File: src/rtl/ethtransmit.sv
// GMII transmit frame engine: preamble/SFD, buffer readout, zero padding,
// FCS insertion from the shared CRC unit, inter-frame gap and done handshake.
module ethtransmit #(
    parameter int unsigned MINLEN = 60,
    parameter int unsigned MAXLEN = 1514,
    parameter int unsigned IFG    = 12
) (
    input  logic        clk,
    input  logic        clr,
    input  logic        txena,
    input  logic        txrdy,
    input  logic [10:0] txcntb,
    output logic [8:0]  txbaddr,
    input  logic [31:0] txbdata,
    input  logic [31:0] crc,
    output logic [7:0]  dataout,
    output logic        txen,
    output logic        txer,
    output logic        crcen,
    output logic        crcre,
    output logic        txdone
);

    typedef enum logic [2:0] {
        S_IDLE, S_PREAMBLE, S_SFD, S_TX_DATA, S_TX_PAD, S_TX_CRC, S_TX_IFG, S_FINISH
    } state_t;

    localparam logic [10:0] MIN_L = 11'(MINLEN);
    localparam logic [10:0] MAX_L = 11'(MAXLEN);
    localparam logic [7:0]  IFG_LAST = 8'(IFG - 1);

    state_t      state_q, state_d;
    logic [10:0] len_q, len_d;
    logic [10:0] cnt_q, cnt_d;
    logic [31:0] sh_q, sh_d;
    logic [7:0]  sub_q, sub_d;
    logic [7:0]  dataout_q, dataout_d;
    logic [8:0]  txbaddr_q, txbaddr_d;
    logic        txen_q, txen_d;
    logic        crcen_q, crcen_d;
    logic        crcre_q, crcre_d;
    logic        txdone_q, txdone_d;

    always_comb begin
        state_d   = state_q;
        len_d     = len_q;
        cnt_d     = cnt_q;
        sh_d      = sh_q;
        sub_d     = sub_q;
        dataout_d = dataout_q;
        txbaddr_d = txbaddr_q;
        txen_d    = txen_q;
        crcen_d   = 1'b0;
        crcre_d   = crcre_q;
        txdone_d  = txdone_q;

        case (state_q)
            S_IDLE: begin
                crcre_d   = 1'b1;
                txen_d    = 1'b0;
                dataout_d = '0;
                txbaddr_d = '0;
                txdone_d  = 1'b0;
                if (txrdy && txena) begin
                    if (txcntb != '0) begin
                        len_d     = (txcntb > MAX_L) ? MAX_L : txcntb;
                        cnt_d     = '0;
                        sub_d     = '0;
                        state_d   = S_PREAMBLE;
                        dataout_d = 8'h55;
                        txen_d    = 1'b1;
                    end else begin
                        state_d  = S_FINISH;
                        txdone_d = 1'b1;
                    end
                end
            end
            S_PREAMBLE: begin
                if (sub_q == 8'd6) begin
                    state_d   = S_SFD;
                    dataout_d = 8'hD5;
                    crcre_d   = 1'b0;
                end else begin
                    sub_d     = sub_q + 8'd1;
                    dataout_d = 8'h55;
                end
            end
            // Outputs are registered, so each edge chooses the byte for the
            // coming cycle: next data lane, a pad byte, or FCS byte 0.
            S_SFD, S_TX_DATA, S_TX_PAD: begin
                if (cnt_q < len_q) begin
                    state_d = S_TX_DATA;
                    crcen_d = 1'b1;
                    cnt_d   = cnt_q + 11'd1;
                    if (cnt_q[1:0] == 2'd0) begin
                        dataout_d = txbdata[7:0];
                        sh_d      = {8'h00, txbdata[31:8]};
                        if (({1'b0, cnt_q} + 12'd4) < {1'b0, len_q})
                            txbaddr_d = txbaddr_q + 9'd1;
                    end else begin
                        dataout_d = sh_q[7:0];
                        sh_d      = {8'h00, sh_q[31:8]};
                    end
                end else if (cnt_q < MIN_L) begin
                    state_d   = S_TX_PAD;
                    crcen_d   = 1'b1;
                    cnt_d     = cnt_q + 11'd1;
                    dataout_d = '0;
                end else begin
                    state_d   = S_TX_CRC;
                    dataout_d = crc[7:0];
                    sh_d      = {8'h00, crc[31:8]};
                    sub_d     = '0;
                end
            end
            S_TX_CRC: begin
                if (sub_q == 8'd3) begin
                    state_d   = S_TX_IFG;
                    txen_d    = 1'b0;
                    dataout_d = '0;
                    crcre_d   = 1'b1;
                    sub_d     = '0;
                end else begin
                    dataout_d = sh_q[7:0];
                    sh_d      = {8'h00, sh_q[31:8]};
                    sub_d     = sub_q + 8'd1;
                end
            end
            S_TX_IFG: begin
                if (sub_q == IFG_LAST) begin
                    state_d   = S_FINISH;
                    txdone_d  = txrdy;
                    txbaddr_d = '0;
                end else begin
                    sub_d = sub_q + 8'd1;
                end
            end
            S_FINISH: begin
                txdone_d = txrdy;
                if (!txrdy) begin
                    state_d   = S_IDLE;
                    crcre_d   = 1'b1;
                    txbaddr_d = '0;
                end
            end
            default: state_d = S_IDLE;
        endcase
    end

    always_ff @(negedge clk) begin
        if (clr) begin
            state_q   <= S_IDLE;
            len_q     <= '0;
            cnt_q     <= '0;
            sh_q      <= '0;
            sub_q     <= '0;
            dataout_q <= '0;
            txbaddr_q <= '0;
            txen_q    <= 1'b0;
            crcen_q   <= 1'b0;
            crcre_q   <= 1'b1;
            txdone_q  <= 1'b0;
        end else begin
            state_q   <= state_d;
            len_q     <= len_d;
            cnt_q     <= cnt_d;
            sh_q      <= sh_d;
            sub_q     <= sub_d;
            dataout_q <= dataout_d;
            txbaddr_q <= txbaddr_d;
            txen_q    <= txen_d;
            crcen_q   <= crcen_d;
            crcre_q   <= crcre_d;
            txdone_q  <= txdone_d;
        end
    end

    assign dataout = dataout_q;
    assign txbaddr = txbaddr_q;
    assign txen    = txen_q;
    assign txer    = 1'b0;
    assign crcen   = crcen_q;
    assign crcre   = crcre_q;
    assign txdone  = txdone_q;

endmodule
File: config.mk
export PLATFORM = asap7
export DESIGN_NAME = ethtransmit
export DESIGN_NICKNAME = d
export VERILOG_FILES = /design/src/rtl/ethtransmit.sv
export SDC_FILE = /design/constraint.sdc
export NUM_CORES = 1
export LEC_CHECK = 0
export ABC_AREA = 1
export BUFFER_PORTS_ARGS = -buffer_cell BUFx2_ASAP7_75t_R
export CAP_MARGIN = 0
export CELL_PAD_IN_SITES_DETAIL_PLACEMENT = 1
export CELL_PAD_IN_SITES_GLOBAL_PLACEMENT = 2
export CORE_UTILIZATION = 37
export CORNER = WC
export CTS_CLUSTER_SIZE = 14
export DETAILED_ROUTE_END_ITERATION = 10
export PLACE_DENSITY = 0.89
export SLEW_MARGIN = 20
export SYNTH_ARGS = -nofsm -noshare
export SYNTH_HDL_FRONTEND = slang
export SYNTH_SLANG_ARGS = --single-unit
export TNS_END_PERCENT = 50
File: constraint.sdc
# times in ps, capacitances in fF
create_clock -name clk -period 565 [get_ports clk]
set_input_delay 0 -clock clk [delete_from_list [all_inputs] [get_ports clk]]
set_output_delay 0 -clock clk [all_outputs]
set_load 1 [all_outputs]
### Yosys cells after proc, flatten, opt, wreduce, memory -nomap -nowiden

Cells that the tools add are included.

| cells by class | value |
|---|---|
| add/subtract/negate cells | 4 |
| order comparisons | 4 |
| eq/ne operators | 26 |
| muxes and demuxes | 56 |
| bitwise operators | 1 |
| reductions and logical operators | 23 |

Operators with widths:

| operator | count |
|---|---|
| 32-bit two-way mux | 3 |
| 8-bit two-way mux | 12 |
| 32-bit case mux with 2 select lines | 1 |
| 11-bit two-way mux | 5 |
| 9-bit two-way mux | 5 |
| 8-bit case mux with 5 select lines | 1 |
| 9-bit case mux with 4 select lines | 1 |
| 8-bit case mux with 4 select lines | 1 |
| 2-bit != test (second input constant) | 14 |
| 24-bit two-way mux | 1 |
| 11-bit case mux with 2 select lines | 1 |
| 3-bit two-way mux | 7 |
| 3-bit case mux with 6 select lines | 1 |
| 7-bit two-way mux | 2 |
| 11-bit by 3-bit adder with 12-bit output (second input constant) | 1 |
| 3-bit equality test (second input constant) | 4 |
| 12-bit by 11-bit less-than comparator with 1-bit output | 1 |
| 1-bit two-way mux | 12 |
| 4-bit nonzero test | 3 |
| 11-bit by 1-bit adder with 11-bit output (second input constant) | 1 |
| 11-bit > comparator (second input constant) | 1 |
| 11-bit less-than comparator | 1 |
| 11-bit by 6-bit less-than comparator with 1-bit output (second input constant) | 1 |
| 11-bit nonzero test | 1 |
| 26 further kinds | 33 |

| storage, ports and cells | value |
|---|---|
| bits in registers | 86 |
| output and inout port bits | 22 |

### Depth between registers and ports, before layout

Gate-level depths: netlist of the first run.

| depth | value |
|---|---|
| word-level depth | 6 |
| gate-level depth with buffers | 14 |

==> reports/summary.txt, run 1 <==
Worst min path class -> flip-flop to flip-flop
Maximum vdd drop -> 3110 µV
Post-CTS Hold Fix Bufs -> 0
Syn_nets -> 900
Number of failing hold endpoints at the final stage -> 0
Category of the critical setup timing path -> primary input to flip-flop
Die Span Y -> 17.7 µm
Number of H-tree branching levels -> 3
Clock network power share -> 0.162
Residual antenna-violating net count after detailed routing -> 0
Register area share after synthesis -> 0.249
Post-synth ARST share -> 0
Primary flip-flop cell chosen by synthesis mapping -> DFFLQNx1_ASAP7_75t_R
Peak fanout along the critical path -> 8
Setup repair after global routing missed its margin -> false
M4 wire length -> 146 µm
Combinational group share of total power -> 0.590
Hold_ws -> 95.6 ps
Master cell of the clock root buffer -> BUFx4_ASAP7_75t_R
Largest clock skew in the final design -> 7.17 ps
Area of the mapped netlist -> 91.3 µm²
Core Area -> 241 µm²
Buffers and inverters on the worst path -> 2
Antenna diode count -> 0
TritonCTS clock tree -> done
Cell type group with the largest total delay on the critical path -> simple AND/OR/NAND/NOR gates
Critical path data required time -> 368 ps
Vias in the first global route -> 7207
Routed length on M2 -> 907 µm
Via count normalized by instance count -> 6.61
Sw Pwr -> 0.356 mW
Number of fill cells in the layout -> 1676
Post-Synthesis Mean Instance Area -> 0.111 µm²
Fraction of layout instances using a drive strength above 1 -> 0.326
Drt drc -> 0
Count of buffers from port buffering -> 99
Crit-path slowest cell -> OR4x1_ASAP7_75t_R
Simple-gate share of the synthesized area -> 0.305
Post-route standard cell area excluding fillers -> 111 µm²
Synthesized flop and latch total -> 78
Main combinational cell family by area after synthesis -> compound AO/OA/AOI/OAI gates
Effective utilization at floorplan -> 0.379
Internal Pwr Total -> 0.483 mW
Clock Tree Buf Depth -> 2
Final RePlAce weighted congestion -> 0.558
Synthesized-area fraction occupied by ao, oa, aoi and oai cells -> 0.331
Drt pass-1 iters -> 4
Cts bufs inserted -> 9
Maximum cell stage delay along the critical path -> 60 ps
Critical path data arrival time -> 361 ps
Capturing element type of the critical path -> flip-flop
Wire length per cell after detailed routing -> 1.93 µm
Synth-to-Final Area Change -> 21.2%
Number of rows in the core area -> 57
DRT iter0 DRCs -> 129
Clock Sink Count -> 78
Cells traversed along the worst timing path -> BUFx2 > OR4x1 > OR3x1 > NOR2x2 > NOR2x2 > OAI21x1 > NOR2x2 > BUFx6f > AOI21x1 > NOR2x1
Top-level I/O count -> 101
Total power density per cell area -> 7600 nW/µm²
GRT overflow -> 0
Commonest cells after routing, fill and taps aside -> BUFx2_ASAP7_75t_R, NAND2x1_ASAP7_75t_R, INVx1_ASAP7_75t_R, AOI21x1_ASAP7_75t_R, AO21x1_ASAP7_75t_R
Fraction of power consumed by sequential logic -> 0.248
Final-report max-slew violation count -> 0
Maximum number of pins on one net before global-route repair -> 32
Horizontal die dimension -> 17.7 µm
Endpoints failing setup -> 0
Net count of the finished layout -> 1063
Cell variety after synth -> 35
Synthesized instance count -> 821
Sum of M3 wire segment lengths after detailed routing -> 1020 µm
CP Launch Type -> primary input
Top cell by count, worst path -> NOR2x2_ASAP7_75t_R
Leading cell type in the layout, fill and taps excluded -> BUFx2_ASAP7_75t_R
Leakage power summed over all cells -> 1390 nW
Xor-xnor portion of the synthesized cell area -> 0.0176
Switching Fraction -> 0.424
Wirelength, routed -> 2130 µm
Share of synthesized cell area in full adder, half adder and majority cells -> 0.00287
Yosys Warn Count -> 1
Area of the die -> 314 µm²
Worst setup timing slack at the placement stage -> -120 ps
Number of maximum-capacitance violations -> 0
Transition time at the pin with the least slew margin -> 164 ps
Total global routing track utilization -> 0.0824
DPL Wire Length -> 1690 µm
Clock transition at path regs -> 33 ps
Cell area reported after detailed placement -> 106 µm²
Detailed-route via count -> 7296
Final worst setup slack -> 7.19 ps
Wire length of the first global-routing pass -> 3430 µm
Latest clock arrival within the worst-skew pair -> 107 ps
Highest Signal Layer -> M5
Post-Route Setup TNS -> 0 ps
Status -> completed
Slew Limit Headroom -> 0.489
[layer usage]
layer,vias up,track usage
M3,253,0.160
M2,3950,0.196
M6,0,0
M5,0,0.0201
M4,55,0.0260
M7,-,0
M1,3038,-
[Yosys cell counts (all sizes together), types with 2 or more instances]
library cell | instances | share of area
NAND2 | 117 | 0.11
INV | 109 | 0.053
AOI21 | 90 | 0.11
AO21 | 86 | 0.082
DFFLQN | 78 | 0.25
NOR2 | 67 | 0.067
BUF | 47 | 0.040
OAI21 | 45 | 0.057
OA21 | 39 | 0.044
AND3 | 38 | 0.036
AND2 | 21 | 0.020
NAND3 | 18 | 0.032
OR3 | 15 | 0.014
AOI211 | 10 | 0.019
XOR2 | 9 | 0.016
AND4 | 8 | 0.0089
AO32 | 4 | 0.0051
NOR3 | 4 | 0.0070
OR2 | 4 | 0.0038
AO22 | 2 | 0.0030
MAJ | 2 | 0.0029
OR5 | 2 | 0.0026
[sequential cells by signal, indices dropped and copies added, names as in the netlist, 3 cells and up]
name,count
sub_q,8
state_q,3
cnt_q,11
sh_q,24
len_q,11
txbaddr,9
dataout,8
[per-stage QoR]
step                total power, mW  utilization  cells
floorplan                     0.608            -    821
global placement              0.697        0.439   1071
detailed placement            0.700        0.439   1071
CTS                           0.838        0.454   1092
global route                  0.875        0.459   1103
finish                        0.840        0.459   1103
[area by class of cell]
cell class / count / area (µm²) / share of cell area
Clock buffer: 14 / 2.87 / 0.0260
Multi-Input combinational cell: 586 / 60.5 / 0.547
Tie cell: 1 / 0.0437 / 0.000395
Timing Repair Buffer: 199 / 15.9 / 0.144
Inverter: 109 / 4.97 / 0.0449
Tap cell: 114 / 3.32 / 0.0300
Sequential cell: 78 / 22.8 / 0.206
Clock inverter: 2 / 0.190 / 0.00171
[logic make-up after synthesis]
kind of cell	count (synthesis)
AO/OA/AOI/OAI	279
XOR/XNOR	10
adder cells (fa/ha/maj)	2
flip-flops	78
AND/OR/NAND/NOR	295
other	1
buffers and inverters	156
[power by group through the flow]
stage	Sequential (mW)	Combinational, mW	Clock (mW)
after detailed placement	0.214	0.486	0
after CTS	0.208	0.493	0.137
after global routing	0.211	0.523	0.141
after floorplan	0.209	0.398	0
after global placement	0.214	0.482	0
final	0.208	0.496	0.136
[final timing paths]
kind | from | endpoint | slack, ps | cells after the start
max | txcntb[6] | cnt_q[2]$_SDFFE_NP0P_ | 7 | 10
min | len_q[1]$_SDFFE_NP0P_ | len_q[1]$_SDFFE_NP0P_ | 96 | 1
max reg2reg | cnt_q[3]$_SDFFE_NP0P_ | sub_q[0]$_SDFFE_NP0P_ | 24 | 11
min reg2reg | len_q[1]$_SDFFE_NP0P_ | len_q[1]$_SDFFE_NP0P_ | 96 | 1
[what timing repair did]
action / in CTS / in global routing
pin swaps: 3 / 3
resized for setup: 3 / 14
endpoints found under the setup margin: 35 / 63
setup buffers: 5 / 11
Power figures use the tool's default switching activity.
==> inputs of run 2 (changes only) <==
Settings changed: CORE_UTILIZATION 37 to 33, PLACE_DENSITY 0.89 to 0.84.
Clock period 565 ps to 475 ps, I/O delays scaled along.
==> run 2 against run 1 <==
Net effect: the flow now finishes with violations (negative setup slack); clock-buffer cell count down 2; cell count increased by 9.6%; via count increased by 6.3%; sequential share of layout area is 1.9 points lower; critical path depth up 3; total power increased by 30%; non-clock buffer count increased by 98; critical path type is now flip-flop to flip-flop; largest cell class unchanged; largest power group unchanged.
==> reports/summary.txt, run 2 (synthesis gave the netlist of run 1 again) <==
Final critical-path required period -> 533 ps
Leading cell type in the layout, fill and taps excluded -> BUFx2_ASAP7_75t_R
Final worst setup slack -> -57.7 ps (-64.9 ps)
Cts bufs inserted -> 9 (unchanged)
Horizontal die dimension -> 18.6 µm (+5.2%)
Number of failing hold endpoints at the final stage -> 0 (unchanged)
Internal Pwr Total -> 0.621 mW (+29%)
Latest clock arrival within the worst-skew pair -> 108 ps (about the same)
Total global routing track utilization -> 0.0854 (+0.00299)
Critical path data arrival time -> 862 ps (+501 ps)
Number of maximum-capacitance violations -> 0 (unchanged)
Capturing element type of the critical path -> flip-flop
Peak fanout along the critical path -> 5 (-3)
Clock network power share -> 0.122 (-0.040)
Maximum number of pins on one net before global-route repair -> 36 (+13%)
Clock transition at path regs -> 36 ps (+3 ps)
Count of buffers from port buffering -> 99 (unchanged)
Maximum vdd drop -> 3420 µV (+10%)
Final Total Pwr -> 1.09 mW (+30%)
Fraction of power consumed by sequential logic -> 0.225 (-0.023)
Net count of the finished layout -> 1161 (+9.2%)
Failing checks -> negative setup slack
Setup repair after global routing missed its margin -> true
Final RePlAce weighted congestion -> 0.550 (-1.4%)
Number of H-tree branching levels -> 3 (unchanged)
Leakage power summed over all cells -> 1640 nW (+18%)
Sw Pwr -> 0.465 mW (+31%)
GRT overflow -> 0 (unchanged)
Commonest cells after routing, fill and taps aside -> BUFx2_ASAP7_75t_R, NAND2x1_ASAP7_75t_R, AOI21x1_ASAP7_75t_R, AO21x1_ASAP7_75t_R, INVx1_ASAP7_75t_R
Wire length per cell after detailed routing -> 1.95 µm (+0.95%)
Area of the die -> 347 µm² (+11%)
Clock Sink Count -> 78 (unchanged)
Effective utilization at floorplan -> 0.334 (-0.0444)
Beginning of the worst register-to-register path -> cnt_q[3]$_SDFFE_NP0P_
Drt pass-1 iters -> 3 (-1)
Crit share post-route -> 1.12
F_max -> 1.88 GHz
Final-report max-slew violation count -> 0 (unchanged)
Register-to-Register Path Depth -> 13 (+2)
Slew Limit Headroom -> 0.569 (+0.0800)
Hold Path End -> sub_q[3]$_SDFFE_NP0P_
Vias in the first global route -> 7909 (+9.7%)
DRT iter0 DRCs -> 94 (-27%)
Endpoints failing setup -> 96 (+96)
Critical path data required time -> 804 ps (+436 ps)
Detailed-route via count -> 7759 (+6.3%)
Top flop regs -> sh_q (24), cnt_q (11), len_q (11)
Category of the critical setup timing path -> flip-flop to flip-flop
Largest clock skew in the final design -> 6.77 ps (-0.404 ps)
Combinational group share of total power -> 0.652 (+0.062)
Biggest register -> sh_q
Die Span Y -> 18.6 µm (+5.2%)
Top-level I/O count -> 101 (unchanged)
Residual antenna-violating net count after detailed routing -> 0 (unchanged)
Fraction of layout instances using a drive strength above 1 -> 0.411 (+0.0856)
Synth-to-Final Area Change -> 33.2%
CP Launch Type -> flip-flop
Worst hold start -> sub_q[3]$_SDFFE_NP0P_
Switching Fraction -> 0.428 (+0.00355)
Total power density per cell area -> 8950 nW/µm² (+18%)
Worst min path class -> flip-flop to flip-flop
Antenna diode count -> 0 (unchanged)
Number of flip-flops in the largest register -> 24 (unchanged)
Transition time at the pin with the least slew margin -> 138 ps (-25.6 ps)
Hold_ws -> 102 ps (+6.26 ps)
Drt drc -> 0 (unchanged)
Status -> complete, but fails checks
Post-Route Setup TNS -> -3191 ps (-3191 ps)
Core Area -> 273 µm² (+13%)
Master cell of the clock root buffer -> BUFx4_ASAP7_75t_R
Final Util -> 0.446 (-0.0135)
Register-to-register setup slack -> -58 ps (-82 ps)
TritonCTS clock tree -> done
Wirelength, routed -> 2360 µm (+11%)
Hold path depth -> 1 (unchanged)
Number of rows in the core area -> 61 (+7.0%)
Capture point of the worst reg-to-reg path -> sh_q[10]$_SDFFE_NP0P_
Clock Tree Buf Depth -> 2 (unchanged)
Via count normalized by instance count -> 6.42 (-3.0%)
Wire length of the first global-routing pass -> 3800 µm (+11%)
DPL Wire Length -> 1850 µm (+9.4%)
-- run 2: critical path, stage by stage, from the launching register on --
cell	delay, ps
DFFLQNx1_ASAP7_75t_R	121
BUFx3_ASAP7_75t_R	44
XOR2x2_ASAP7_75t_R	52
NOR2x1_ASAP7_75t_R	22
NAND3x1_ASAP7_75t_R	27
OAI21x1_ASAP7_75t_R	21
AOI21x1_ASAP7_75t_R	32
BUFx6f_ASAP7_75t_R	40
OAI21x1_ASAP7_75t_R	24
INVx2_ASAP7_75t_R	31
BUFx6f_ASAP7_75t_R	34
BUFx6f_ASAP7_75t_R	23
OA21x2_ASAP7_75t_R	31
AOI21x1_ASAP7_75t_R	14
-- run 2: cell type report --
| cell class | instances | area [µm²] |
|---|---|---|
| Fill cell | 1912 | 151 |
| Multi-Input combinational cell | 586 | 61.8 |
| Timing Repair Buffer | 297 | 25.4 |
| Sequential cell | 78 | 22.8 |
| Inverter | 109 | 5.25 |
| Tap cell | 122 | 3.56 |
| Clock buffer | 12 | 1.91 |
| Clock inverter | 4 | 0.889 |
| Tie cell | 1 | 0.0437 |
-- run 2: routing by layer --
metal,track usage,wire (µm),vias up
M1,-,-,3232
M2,0.192,951,4189
M3,0.177,1180,281
M4,0.0276,174,57
M5,0.0174,53,0
M6,0,0,0
M7,0,0,-
-- run 2: per-stage QoR --
step | worst slack, ps | std cells | cell area (µm²)
floorplan | -129 | 821 | 91.9
detailed placement | -154 | 1156 | 112
finish | -57.7 | 1209 | 122
global placement | -147 | 1156 | 112
CTS | -50.7 | 1204 | 121
global route | -71.4 | 1209 | 122
-- run 2: power groups by stage --
stage / Clock, mW / Combinational, mW / Sequential (mW)
2_1_floorplan: 0 / 0.475 / 0.249
3_3_place_gp: 0 / 0.625 / 0.252
3_5_place_dp: 0 / 0.630 / 0.253
4_1_cts: 0.135 / 0.704 / 0.246
5_1_grt: 0.139 / 0.745 / 0.248
6_report: 0.133 / 0.710 / 0.245
-- run 2: how the worst max path moves through the flow --
| stage | startpoint | end | slack (ps) |
|---|---|---|---|
| 2_1_floorplan | txcntb[6] | len_q[9]$_SDFFE_NP0P_ | -129 |
| 3_3_place_gp | txcntb[6] | dataout[0]$_SDFFE_NP0P_ | -147 |
| 3_5_place_dp | txcntb[6] | dataout[4]$_SDFFE_NP0P_ | -154 |
| 4_1_cts | cnt_q[9]$_SDFFE_NP0P_ | sh_q[5]$_SDFFE_NP0P_ | -51 |
| 5_1_grt | cnt_q[3]$_SDFFE_NP0P_ | sh_q[6]$_SDFFE_NP0P_ | -71 |
| 6_report | cnt_q[3]$_SDFFE_NP0P_ | sh_q[10]$_SDFFE_NP0P_ | -58 |
-- run 2: repair_timing --
item,in CTS,in global routing
setup buffers,27,5
hold buffers,0,0
cloned,5,0
resized for setup,110,9
pin swaps,40,32
setup endpoints to repair,96,97
==> inputs of run 3 (changes only) <==
==> constraint.sdc (replaced) <==
# times in ps, capacitances in fF
create_clock -name clk -period 475 [get_ports clk]
set_input_delay 0 -clock clk [delete_from_list [all_inputs] [get_ports clk]]
set_output_delay 0 -clock clk [all_outputs]
set_load 10 [all_outputs]
==> run 3 against run 2 <==
Net effect: critical endpoint is now cnt_q[10]$_SDFFE_NP0P_; setup slack worse by 3.6 ps; register-to-register slack lost 4 ps; critical path type unchanged; first-iteration DRC count decreased by 17%; die area unchanged; combinational power is 3% higher; clock power decreased by 17%; global-route usage down 0.13 points; utilization hardly changed; via count shrank 0.49%; the flow still finishes with violations (negative setup slack); sequential share of layout area about the same; largest cell class unchanged.
==> reports/summary.txt, run 3 (synthesis gave the netlist of run 1 again) <==
Status -> complete, but fails checks
Failing checks -> negative setup slack
Area of the die -> 347 µm² (unchanged)
Via count normalized by instance count -> 6.44 (+0.34%)
Hold_ws -> 106 ps (+4.49 ps)
Post-CTS Hold Fix Bufs -> 0 (unchanged)
Maximum number of pins on one net before global-route repair -> 39 (+8.3%)
Final-report max-slew violation count -> 0 (unchanged)
Detailed-route via count -> 7721 (-0.49%)
Residual antenna-violating net count after detailed routing -> 0 (unchanged)
Transition time at the pin with the least slew margin -> 135 ps (-3.27 ps)
Biggest register -> sh_q
Critical path data arrival time -> 860 ps (-2 ps)
DRT iter0 DRCs -> 78 (-17%)
Clock Tree Buf Depth -> 2 (unchanged)
Vias in the first global route -> 7891 (-0.23%)
Drt drc -> 0 (unchanged)
Peak fanout along the critical path -> 6 (+1)
Switching Fraction -> 0.457 (+0.0296)
Latest clock arrival within the worst-skew pair -> 108 ps (about the same)
Number of failing hold endpoints at the final stage -> 0 (unchanged)
Core Area -> 273 µm² (unchanged)
Wire length of the first global-routing pass -> 3770 µm (-0.63%)
Total power density per cell area -> 8920 nW/µm² (-0.34%)
M4 wire length -> 165 µm (-5.2%)
Fraction of layout instances using a drive strength above 1 -> 0.405 (-0.00640)
Horizontal die dimension -> 18.6 µm (unchanged)
Worst min path class -> flip-flop to flip-flop
Capturing element type of the critical path -> flip-flop
Leakage power summed over all cells -> 1670 nW (+1.5%)
Total global routing track utilization -> 0.0841 (-0.00129)
Final Total Pwr -> 1.08 mW (-0.44%)
Internal Pwr Total -> 0.587 mW (-5.6%)
TritonCTS clock tree -> done
Final worst setup slack -> -61.2 ps (-3.56 ps)
DPL Wire Length -> 1810 µm (-1.9%)
Largest clock skew in the final design -> 7.76 ps (+0.989 ps)
Crit share post-route -> 1.13 (+0.00748)
Clock transition at path regs -> 37 ps (about the same)
Clock network power share -> 0.101 (-0.021)
Final RePlAce weighted congestion -> 0.554 (+0.71%)
Count of buffers from port buffering -> 99 (unchanged)
Post-route standard cell area excluding fillers -> 122 µm² (about the same)
Sw Pwr -> 0.495 mW (+6.4%)
Synth-to-Final Area Change -> 33.1% (about the same)
Endpoints failing setup -> 95 (-1.0%)
Drt pass-1 iters -> 4 (+1)
Top flop regs -> sh_q (24), cnt_q (11), len_q (11)
Count of placed standard cells including taps -> 1155 (-0.087%)
Finished Layout Cells -> 1199 (-0.83%)
Sum of M3 wire segment lengths after detailed routing -> 1140 µm (-3.1%)
Net count of the finished layout -> 1151 (-0.86%)
Critical path data required time -> 799 ps (-5 ps)
Antenna diode count -> 0 (unchanged)
GRT overflow -> 0 (unchanged)
Wirelength, routed -> 2320 µm (-1.6%)
Final critical-path required period -> 536 ps (+3.56 ps)
Wire length per cell after detailed routing -> 1.93 µm (-0.79%)
Maximum vdd drop -> 4150 µV (+21%)
Number of rows in the core area -> 61 (unchanged)
Effective utilization at floorplan -> 0.334 (unchanged)
CP Launch Type -> flip-flop
Number of flip-flops in the largest register -> 24 (unchanged)
Combinational group share of total power -> 0.672 (+0.020)
Routed length on M2 -> 953 µm (+0.21%)
Die Span Y -> 18.6 µm (unchanged)
Setup repair after global routing missed its margin -> true
Commonest cells after routing, fill and taps aside -> BUFx2_ASAP7_75t_R, NAND2x1_ASAP7_75t_R, AOI21x1_ASAP7_75t_R, AO21x1_ASAP7_75t_R, INVx1_ASAP7_75t_R
Slew Limit Headroom -> 0.579 (+0.0102)
Number of H-tree branching levels -> 3 (unchanged)
Number of maximum-capacitance violations -> 0 (unchanged)
Fraction of power consumed by sequential logic -> 0.227 (+0.002)
F_max -> 1.86 GHz (-0.66%)
Top-level I/O count -> 101 (unchanged)
Cell area reported after detailed placement -> 112 µm² (-0.29%)
Category of the critical setup timing path -> flip-flop to flip-flop
Clock Sink Count -> 78 (unchanged)
Master cell of the clock root buffer -> BUFx4_ASAP7_75t_R
Final Util -> 0.445 (about the same)
Cts bufs inserted -> 9 (unchanged)
Leading cell type in the layout, fill and taps excluded -> BUFx2_ASAP7_75t_R
-- run 3: cell types whose count changed in the layout (fill, tap and decap cells not counted), moves of 3 or more --
cell and change:
BUFx6f_ASAP7_75t_R +11, BUFx12f_ASAP7_75t_R +3, INVx2_ASAP7_75t_R +3, BUFx3_ASAP7_75t_R -22
-- run 3: metal layers --
layer,global-route usage,vias to the layer above,share of wire
M4,0.0253,57,0.071
M2,0.190,4187,0.41
M1,-,3211,-
M3,0.174,266,0.49
M7,0,-,0
M6,0,0,0
M5,0.0184,0,0.025
-- run 3: layout make-up --
cell class                 instances  area [µm²]
clock inverter                     6        1.50
sequential                        78        22.8
timing repair buffer             287        25.7
fill                            1896         152
tie                                1      0.0437
inverter                         109        5.19
clock buffer                      10        1.12
multi-input combinational        586        61.6
tap                              122        3.56
-- run 3: path summary, 6_finish.rpt --
kind         cells past startpoint                     end             startpoint  slack (ps)
max                             12  cnt_q[10]$_SDFFE_NP0P_  cnt_q[3]$_SDFFE_NP0P_         -61
min                              1   sub_q[3]$_SDFFE_NP0P_  sub_q[3]$_SDFFE_NP0P_         106
max reg2reg                     12  cnt_q[10]$_SDFFE_NP0P_  cnt_q[3]$_SDFFE_NP0P_         -61
min reg2reg                      1   sub_q[3]$_SDFFE_NP0P_  sub_q[3]$_SDFFE_NP0P_         106
-- run 3: worst max-delay path, cell delays in order, from the launching register on --
cell                  delay, ps
DFFLQNx1_ASAP7_75t_R        112
INVx1_ASAP7_75t_R            30
AND2x2_ASAP7_75t_R           37
MAJx2_ASAP7_75t_R            41
AOI22x1_ASAP7_75t_R          25
OAI21x1_ASAP7_75t_R          25
AOI21x1_ASAP7_75t_R          64
NOR2x1_ASAP7_75t_R           59
NOR2x2_ASAP7_75t_R           37
INVx3_ASAP7_75t_R            21
BUFx12f_ASAP7_75t_R          33
NAND2x2_ASAP7_75t_R          16
AOI21x1_ASAP7_75t_R          15
-- run 3: power by group through the flow --
stage	clock, mW	combinational (mW)	sequential [mW]
floorplan	0	0.508	0.249
global placement	0	0.642	0.252
detailed placement	0	0.648	0.253
CTS	0.111	0.716	0.246
global route	0.117	0.763	0.249
finish	0.110	0.728	0.246
-- run 3: timing repair --
item	CTS	global route
pin swaps	36	14
cloned	4	1
setup endpoints to repair	96	97
setup buffers	22	1
resized for setup	140	10
-- run 3: metrics by stage --
step / setup WS, ps / setup TNS, ps
3_3_place_gp: -161 / -7641
4_1_cts: -58.3 / -3678
6_report: -61.2 / -3788
5_1_grt: -81.2 / -5421
2_1_floorplan: -129 / -4313
3_5_place_dp: -167 / -7796
